<file path="config.mk">
export PLATFORM = asap7
export DESIGN_NAME = timebase_gen
export DESIGN_NICKNAME = d
export VERILOG_FILES = /design/src/rtl/timebase_gen.sv
export SDC_FILE = /design/constraint.sdc
export NUM_CORES = 1
export LEC_CHECK = 0
export BUFFER_PORTS_ARGS = -buffer_cell BUFx2_ASAP7_75t_R
export CORE_AREA = 1 1 9.3 9.5
export CORNER = BC
export CTS_BUF_LIST = BUFx2_ASAP7_75t_R BUFx4_ASAP7_75t_R BUFx8_ASAP7_75t_R
export DETAILED_ROUTE_END_ITERATION = 8
export DIE_AREA = 0 0 10.3 10.5
export GPL_TIMING_DRIVEN = 0
export SLEW_MARGIN = 20
export SYNTH_ARGS = -nofsm -noshare
export SYNTH_HDL_FRONTEND = slang
export SYNTH_SLANG_ARGS = --single-unit
</file>
<file path="constraint.sdc">
# times in ps, capacitances in fF
create_clock -name CLK -period 305 [get_ports CLK]
set_input_delay 61 -clock CLK [delete_from_list [all_inputs] [get_ports CLK]]
set_output_delay 61 -clock CLK [all_outputs]
set_load 1 [all_outputs]
</file>
<file path="src/rtl/timebase_gen.sv">
// Cascaded timebase: base tick at BASE_HZ, then three ripple-free divider stages.
// Optional manual tick input STEP when TIMEBASE_STEP_EN is defined.
module timebase_gen #(
    parameter int CLK_HZ  = 50_000_000,
    parameter int BASE_HZ = 100,
    parameter int DIV1    = 100,
    parameter int DIV2    = 60,
    parameter int DIV3    = 60
) (
    input  logic                    CLK,
    input  logic                    RST,
    input  logic                    RUN,
    input  logic                    CLR,
`ifdef TIMEBASE_STEP_EN
    input  logic                    STEP,
`endif
    output logic                    EN_BASE,
    output logic                    EN1,
    output logic                    EN2,
    output logic                    EN3,
    output logic [$clog2(DIV1)-1:0] CNT1,
    output logic [$clog2(DIV2)-1:0] CNT2,
    output logic [$clog2(DIV3)-1:0] CNT3
);
    localparam int BASE_DIV = CLK_HZ / BASE_HZ;
    localparam int BW = (BASE_DIV >= 2) ? $clog2(BASE_DIV) : 1;
    localparam int W1 = $clog2(DIV1);
    localparam int W2 = $clog2(DIV2);
    localparam int W3 = $clog2(DIV3);

    localparam logic [BW-1:0] BMAX  = BW'(BASE_DIV - 1);
    localparam logic [W1-1:0] C1MAX = W1'(DIV1 - 1);
    localparam logic [W2-1:0] C2MAX = W2'(DIV2 - 1);
    localparam logic [W3-1:0] C3MAX = W3'(DIV3 - 1);

    generate
        if (BASE_DIV < 2) begin : g_bad_base
            $error("timebase_gen: BASE_DIV must be >= 2");
        end
        if (DIV1 < 2 || DIV2 < 2 || DIV3 < 2) begin : g_bad_div
            $error("timebase_gen: DIV1..DIV3 must be >= 2");
        end
    endgenerate

    logic step_w;
`ifdef TIMEBASE_STEP_EN
    assign step_w = STEP;
`else
    assign step_w = 1'b0;
`endif

    logic [BW-1:0] bcnt_q, bcnt_d;
    logic [W1-1:0] cnt1_q, cnt1_d;
    logic [W2-1:0] cnt2_q, cnt2_d;
    logic [W3-1:0] cnt3_q, cnt3_d;
    logic          en_base, en1, en2, en3;

    // STEP only acts as a manual base tick while the free-running count is stopped.
    always_comb begin
        en_base = ~RST & ~CLR & (RUN ? (bcnt_q == BMAX) : step_w);
        en1     = en_base & (cnt1_q == C1MAX);
        en2     = en1 & (cnt2_q == C2MAX);
        en3     = en2 & (cnt3_q == C3MAX);

        bcnt_d = bcnt_q;
        if (RUN)
            bcnt_d = (bcnt_q == BMAX) ? '0 : bcnt_q + BW'(1);
        else if (step_w)
            bcnt_d = '0;

        cnt1_d = cnt1_q;
        cnt2_d = cnt2_q;
        cnt3_d = cnt3_q;
        if (en_base) cnt1_d = (cnt1_q == C1MAX) ? '0 : cnt1_q + W1'(1);
        if (en1)     cnt2_d = (cnt2_q == C2MAX) ? '0 : cnt2_q + W2'(1);
        if (en2)     cnt3_d = (cnt3_q == C3MAX) ? '0 : cnt3_q + W3'(1);
    end

    always_ff @(posedge CLK) begin
        if (RST || CLR) begin
            bcnt_q <= '0;
            cnt1_q <= '0;
            cnt2_q <= '0;
            cnt3_q <= '0;
        end else begin
            bcnt_q <= bcnt_d;
            cnt1_q <= cnt1_d;
            cnt2_q <= cnt2_d;
            cnt3_q <= cnt3_d;
        end
    end

    assign EN_BASE = en_base;
    assign EN1     = en1;
    assign EN2     = en2;
    assign EN3     = en3;
    assign CNT1    = cnt1_q;
    assign CNT2    = cnt2_q;
    assign CNT3    = cnt3_q;
endmodule

</file>
== Word-level counts from Yosys, hierarchy flattened ==
Cells that the tools add are included.

* Register bits after elaboration: 38
* Bits of input ports: 4
* Output and inout bits: 23
* Logic and storage cells: 26

* $add $sub $neg: 4
* Equal/unequal tests: 4
* Mux-type cells: 6
* Bitwise operators: 7
* Reduce and logical (&&, ||, !) cells: 1

{| class="wikitable"
|+ Operator list
! cell !! count
|-
| $mux W19 || 2
|-
| $add A19 B1 Y19 const B || 1
|-
| $eq A19 B19 Y1 const B || 1
|-
| $add A6 B1 Y6 const B || 2
|-
| $eq A6 B6 Y1 const B || 2
|-
| $mux W6 || 2
|-
| $add A7 B1 Y7 const B || 1
|-
| $eq A7 B7 Y1 const B || 1
|-
| $mux W7 || 1
|-
| $and A1 B1 Y1 || 5
|-
| $not A1 Y1 || 2
|-
| $logic_or A1 B1 Y1 || 1
|-
| $mux W1 || 1
|}

== Depth between registers and ports, before layout ==
Gate-level depths: netlist (run 1).

* Depth after elaboration: 6
* Mapped depth: 8
* Depth with buffers taken out: 5

== Worst setup path before layout (run 1) ==
No wires, ideal clock.

* Path kind: reg-to-output
* From: register bcnt_q[17]
* To: output EN3
* Arrival: 200.0 ps
* Required time: 244.0 ps
* Setup slack: 44.0 ps
* Cell stages (with the launch flop): 7
* Path buffers: 1
* Cell sequence: DFFHQNx1 -> OR4x1 -> OR5x1 -> OR5x1 -> BUFx6f -> NOR3x1 -> AND4x1

* Longest elaborated chain between the ends: 6

{| class="wikitable"
|+ Ends and longest elaborated chain
! what !! line !! source
|-
| from (decl) || 52 || <nowiki>logic [BW-1:0] bcnt_q, bcnt_d;</nowiki>
|-
| from (signal assigned) || 86 || <nowiki>bcnt_q <= bcnt_d;</nowiki>
|-
| $eq A19 B19 Y1 || 60 || <nowiki>en_base = ~RST & ~CLR & (RUN ? (bcnt_q == BMAX) : step_w);</nowiki>
|-
| $mux W1 || 60 ||
|-
| $and A1 B1 Y1 || 60 ||
|-
| $and A1 B1 Y1 || 61 || <nowiki>en1 = en_base & (cnt1_q == C1MAX);</nowiki>
|-
| $and A1 B1 Y1 || 62 || <nowiki>en2 = en1 & (cnt2_q == C2MAX);</nowiki>
|-
| $and A1 B1 Y1 || 63 || <nowiki>en3 = en2 & (cnt3_q == C3MAX);</nowiki>
|-
| to (decl) || 20 || <nowiki>output logic EN3,</nowiki>
|}

Every way passes these cells.

== Final worst setup path (run 1) ==
* From: register bcnt_q[6]
* To: output EN3

Same word-level chain as after synthesis.

==> results.yml, run 1 <==
yosys:
  syn_nets: 237
  synthArstFlopShare_pct: 0
  yosysTopAreaCellShare_pct: 37.5
  ys_types: 28
  synthCells: 233
  yosys.area.top_type: "DFFHQNx1"
  synth_ff_type: "DFFHQNx1"
  synth_seq_cells: 38
  ys_seq_area_share_pct: 37.5
  yosys_warnings: 1
  syn_area_per_cell_um2: 0.127
  netlist_area_um2: 29.5
  synthTopCellsByArea: "DFFHQNx1, AND3x1, OR4x1, OAI21x1, OR5x1"
global_route:
  gr-total-overflow: 0
  grt.busiest_layer: "M3"
  grt_pass1_wl_um: 934
  gr-usage-m4_pct: 2.20
  grt_max_degree: 12
  grt_use_m3_pct: 13.9
  grt_use_total_pct: 6.59
  grt_pass1_vias: 2100
  m2_usage_pct: 13.8
critical_path:
  r2r_end: "bcnt_q[11]"
  r2r_slack_ps: 73
  critPathRequiredTime_ps: 244
  start_kind: "flip-flop"
  reg2regPathDepth: 7
  end_kind: "output pin"
  cp.arrival_ps: 236
  path_max_fanout: 7
  worstSetupPathType: "reg2out"
  reg2reg_from: "bcnt_q[1]"
cts:
  ctsHoldBuffers: 0
  clock_tree.buffer_depth: 2
  cts_root_buf: "BUFx2"
  cts_buffers: 5
  cts.clk_slew.worst_paths_ps: 27
  tritoncts: "done"
  cts_sinks: 38
  h-tree-depth: 2
  clk_latency_ps: 39
timing:
  hold_viol_final: 0
  min_period_ps: 297
  setup_ws_ps: 8.27
  fin_skew_ps: 3.59
  slew_violations: 0
  slew_headroom_pct: 83.9
  worst_pin_slew_ps: 51.4
  setup_viol: 0
  max_freq_mhz: 3370
  post-route-period-util_pct: 97.3
  setup_tns_ps: 0
  rsz0062_at_grt: "false"
floorplan:
  dieArea_um2: 108
  die_y_um: 10.5
  rows: 31
  core_area_um2: 69.2
  initial_core_util_pct: 42.7
  io_pins: 27
  dieWidth_um: 10.3
placed_design:
  dp_hpwl_um: 412
  gp_congestion: 0.520
  dp_slack_ps: 16.7
  port_buffers: 26
run_status:
  status: "finished, final reports clean"
power:
  p_per_area_nw_per_um2: 9270
  ir_drop_mv: 2.05
  p_leak_nw: 22.8
route:
  vias: 2268
  drc: 0
  vias_per_cell: 6.63
  wl_um: 561
  drtPass1Iterations: 3
  post_drt_wl_per_cell_um: 1.64
  drt_iter0_drc: 35
  postRouteAntennaNets: 0
worst_hold_path:
  hp-start: "RST"
  hp-class: "in2reg"
  whs_path_depth: 3
  min_to: "CNT2[1]"
final_layout:
  mostFrequentLayoutCells: "BUFx2, DFFHQNx1, INVx1, AND3x1, OR4x1"
  drive_above_1_share_pct: 33.6
  nets: 283
  area_growth_pct: 19.6
  num_antenna_cells: 0
  mostFrequentLayoutCell: "BUFx2"
  fin_util_pct: 51.1
  n_fill_cell: 416
job:
  drv_cap: 0
## worst max-delay path by stage
stage	from	endpoint	slack, ps	cells after the start
floorplan	bcnt_q[17]	EN3	44	6
global placement	RUN	EN3	18	8
detailed placement	RUN	EN3	17	8
CTS	CNT2[0]	EN3	2	6
global route	bcnt_q[1]	EN3	0.05	7
finish	bcnt_q[6]	EN3	8	8
## cell usage after synthesis (all sizes together) (2+ instances only)
cell type,n
AND3,21
OR5,14
OR4,19
DFFHQN,38
OA21,6
INV,26
NAND2,17
XOR2,2
AND2,5
OR2,12
OA211,5
NOR3,6
BUF,11
OR3,17
OAI21,15
NOR2,7
XNOR2,2
AOI21,6
## cell type report
cell class	count	area, µm²	share of cell area, %
inverter	26	1.15	3.26
tap	62	1.81	5.12
multi-input combinational	158	16.4	46.4
buffer	11	0.977	2.76
sequential	38	11.1	31.4
clock buffer	8	0.889	2.52
timing repair buffer	39	3.03	8.58
## cell families after synthesis
kind of cell / count (synthesis) / synth area share, %
xor gates and xnor gates: 4 / 2.17
DFF: 38 / 37.5
and+or+nand+nor: 119 / 39.4
AOI/OAI and AO/OA: 35 / 13.9
buffers and inverters: 37 / 7.01
## metrics by stage
step	hold slack (ps)	cell area [µm²]	std cells	power (mW)
after detailed placement	47.0	33.2	321	0.205
after global placement	46.6	33.2	321	0.205
after floorplan	45.2	29.5	233	0.202
after global routing	39.8	35.3	342	0.334
after CTS	40.9	35.2	340	0.329
final	42.0	35.3	342	0.328
## state kept, by name, indices dropped and copies added, names as in the netlist
| signal | flops |
|---|---|
| CNT3 | 6 |
| CNT2 | 6 |
| bcnt_q | 19 |
| CNT1 | 7 |
## metal layers
| metal | vias to the layer above | wire (µm) |
|---|---|---|
| M7 | - | 0 |
| M6 | 0 | 0 |
| M5 | 0 | 16 |
| M4 | 21 | 27 |
| M3 | 71 | 286 |
| M2 | 1254 | 230 |
| M1 | 922 | - |
## timing repair
action                                  in CTS  in global routing
pin swaps                                    3                  2
setup buffers                               11                  2
endpoints found under the setup margin       1                  2
resized for setup                            1                  1
## where the power goes
part           switching, mW  internal, mW
logic                0.00664       0.00357
registers           0.000489         0.187
clock network         0.0639        0.0663
total                 0.0710         0.257
## worst max-delay path, stage by stage, from the launching register on
cell and delay (ps):
DFFHQNx1 45, BUFx6f 17, NAND2x1 10, OR5x1 30, OR5x1 35, BUFx6f 15
NOR3x1 8, AND4x1 22, BUFx2 14
No activity file was read; power rests on OpenSTA's default activity.
==> run 2, diff against run 1 <==
Settings changed: ABC_AREA set to 1, CORE_AREA 1 1 9.3 9.5 to 1 1 10.1 10.3, DIE_AREA 0 0 10.3 10.5 to 0 0 11.1 11.3.
==> results.yml, run 2 <==
run_status:
  status: "finished, final reports clean"
yosys:
  ys_types: 36
  synthArstFlopShare_pct: 0
  syn_area_per_cell_um2: 0.120
  synth_seq_cells: 38
  synth_ff_type: "DFFHQNx1"
  synth_compound_area_share_pct: 12.2
  synth-simple-area-share_pct: 42.2
  synthAdderAreaFrac_pct: 0
  synth_comb_area_leader: "simple AND/OR/NAND/NOR gates"
  yosys-top-cells-count: "INVx1, NAND2x1, DFFHQNx1, NOR2x1, AND3x1"
  syn_nets: 307
  synthTopCellsByArea: "DFFHQNx1, NAND2x1, NOR2x1, AND3x1, AOI21x1"
  yosys_warnings: 1
  ys_seq_area_share_pct: 30.5
  synthCells: 303
  synth_xor_area_share_pct: 6.30
  yosysTopAreaCellShare_pct: 30.5
  yosys.area.top_type: "DFFHQNx1"
  synth.most_common_cell: "INVx1"
  netlist_area_um2: 36.3
critical_path:
  cp_slowest_cell: "DFFHQNx1"
  r2r_end: "CNT3[0]"
  critPathRequiredTime_ps: 244
  reg2reg_from: "bcnt_q[15]"
  critPathTopFamily: "simple AND/OR/NAND/NOR gates"
  path_depth: 8
  crit_buf_inv: 2
  r2r_slack_ps: 105
  critical-path-max-stage-delay_ps: 56
  start_kind: "flip-flop"
  end_kind: "output pin"
  reg2regPathDepth: 9
  crit_chain: "INVx4, AND4x1, AND3x1, NAND3x1, NOR2x1, NAND2x1, NOR2x1, BUFx2"
  worstSetupPathType: "reg2out"
  cpMostUsedCell: "NOR2x1"
  cp.arrival_ps: 218
  path_max_fanout: 4
power:
  ir_drop_mv: 2.21
  p_per_area_nw_per_um2: 7040
  p_leak_nw: 24.8
worst_hold_path:
  whs_path_depth: 1
  min_to: "bcnt_q[3]"
  hp-class: "reg2reg"
  hp-start: "bcnt_q[3]"
route:
  wirelength_m2_um: 254
  dr_wl_m3_um: 300
  post_drt_wl_per_cell_um: 1.49
  drt_iter0_drc: 63
  wl_um: 602
  vias_per_cell: 5.91
  drtPass1Iterations: 2
  wl_m4_um: 31
  drc: 0
  postRouteAntennaNets: 0
  vias: 2381
global_route:
  grt_pass1_wl_um: 1010
  grt_max_degree: 12
  gr-total-overflow: 0
  grt_pass1_vias: 2352
  grt_use_total_pct: 6.28
final_layout:
  nets: 339
  regMostFlops: "bcnt_q"
  num_antenna_cells: 0
  mostFrequentLayoutCell: "INVx1"
  largest_register_ffs: 19
  fin_util_pct: 48.8
  drive_above_1_share_pct: 28.7
  mostFrequentLayoutCells: "INVx1, NAND2x1, DFFHQNx1, BUFx2, NOR2x1"
  area_growth_pct: 11.8
timing:
  whs_ps: 44.6
  rsz0062_at_grt: "false"
  max_freq_mhz: 3590
  post-route-period-util_pct: 91.3
  setup_ws_ps: 26.4
  setup_tns_ps: 0
  fin_skew_ps: 4.00
  worst_pin_slew_ps: 51.3
  setup_viol: 0
  min_period_ps: 279
  hold_viol_final: 0
  slew_violations: 0
  slew_headroom_pct: 84.0
placed_design:
  gp_congestion: 0.516
  dp_slack_ps: 62.3
  dp_hpwl_um: 469
  port_buffers: 25
cts:
  cts_root_buf: "BUFx2"
  cts_sinks: 38
  clk_latency_ps: 39
  tritoncts: "done"
  h-tree-depth: 2
  cts.clk_slew.worst_paths_ps: 26
  ctsHoldBuffers: 0
  post_cts_resized: 0
  cts_setup_buffers: 0
  clock_tree.buffer_depth: 2
  cts_buffers: 5
floorplan:
  dieArea_um2: 125
  rows: 34
  die_y_um: 11.3
  dieWidth_um: 11.1
  io_pins: 27
  initial_core_util_pct: 43.6
  core_area_um2: 83.3
job:
  drv_cap: 0
run 2: cell types whose count changed after synthesis, moves of 7 or more:
cell and change:
NAND3x1 +7, AOI21x1 +12, OR2x2 -10, XOR2x2 +9, INVx2 +8, OR5x1 -13
NAND2x1 +26, NOR2x1 +22, OR4x1 -10, INVx1 +21, AO21x1 +10, OR3x1 -15
OAI21x1 -13
run 2: how the worst max path moves through the flow:
stage                    start   to  slack, ps
finish              bcnt_q[15]  EN3         26
global route        bcnt_q[15]  EN3         16
CTS                 bcnt_q[15]  EN3         24
detailed placement         RST  EN3         62
global placement           RST  EN3         63
floorplan                  RUN  EN3         87
run 2: metrics by stage:
step | total power, mW | instance area (µm²) | std cells
2_1_floorplan | 0.204 | 36.3 | 303
3_3_place_gp | 0.206 | 40.1 | 396
3_5_place_dp | 0.206 | 40.1 | 396
4_1_cts | 0.289 | 40.6 | 403
5_1_grt | 0.295 | 40.6 | 403
6_report | 0.286 | 40.6 | 403
run 2: worst register-to-register path, delay by kind of cell (launching register included):
kind,cells,stage delay [ps]
and+or+nand+nor,7,98
buffers and inverters,1,12
DFF,1,57
xor gates and xnor gates,1,26
run 2: cell families after synthesis:
| family | after synthesis |
|---|---|
| XOR/XNOR | 14 |
| AO/OA/AOI/OAI | 40 |
| buffers and inverters | 63 |
| AND/OR/NAND/NOR | 148 |
| flip-flops | 38 |
run 2: report_power, final:
part	internal, mW	switching (mW)	leakage, nW	total, mW
clock	0.0245	0.0634	0.283	0.0879
sequential	0.187	0.000459	6.27	0.187
combinational	0.00309	0.00780	18.2	0.0109
total	0.214	0.0717	24.8	0.286
run 2: final cells by class:
class	instances	area, µm²
Buffer	5	0.423
Sequential cell	38	11.1
Timing Repair Buffer	25	1.82
Fill cell	480	42.7
Inverter	58	2.77
Clock buffer	5	0.365
Tap cell	68	1.98
Multi-Input combinational cell	202	22.0
Clock inverter	2	0.117
run 2: metal layers:
layer / vias up / track usage, % / share of wire, %
M4: 17 / 1.78 / 5.1
M1: 1013 / - / -
M3: 64 / 13.1 / 50
M5: 0 / 1.81 / 2.7
M6: 0 / 0 / 0
M7: - / 0 / 0
M2: 1287 / 13.8 / 42
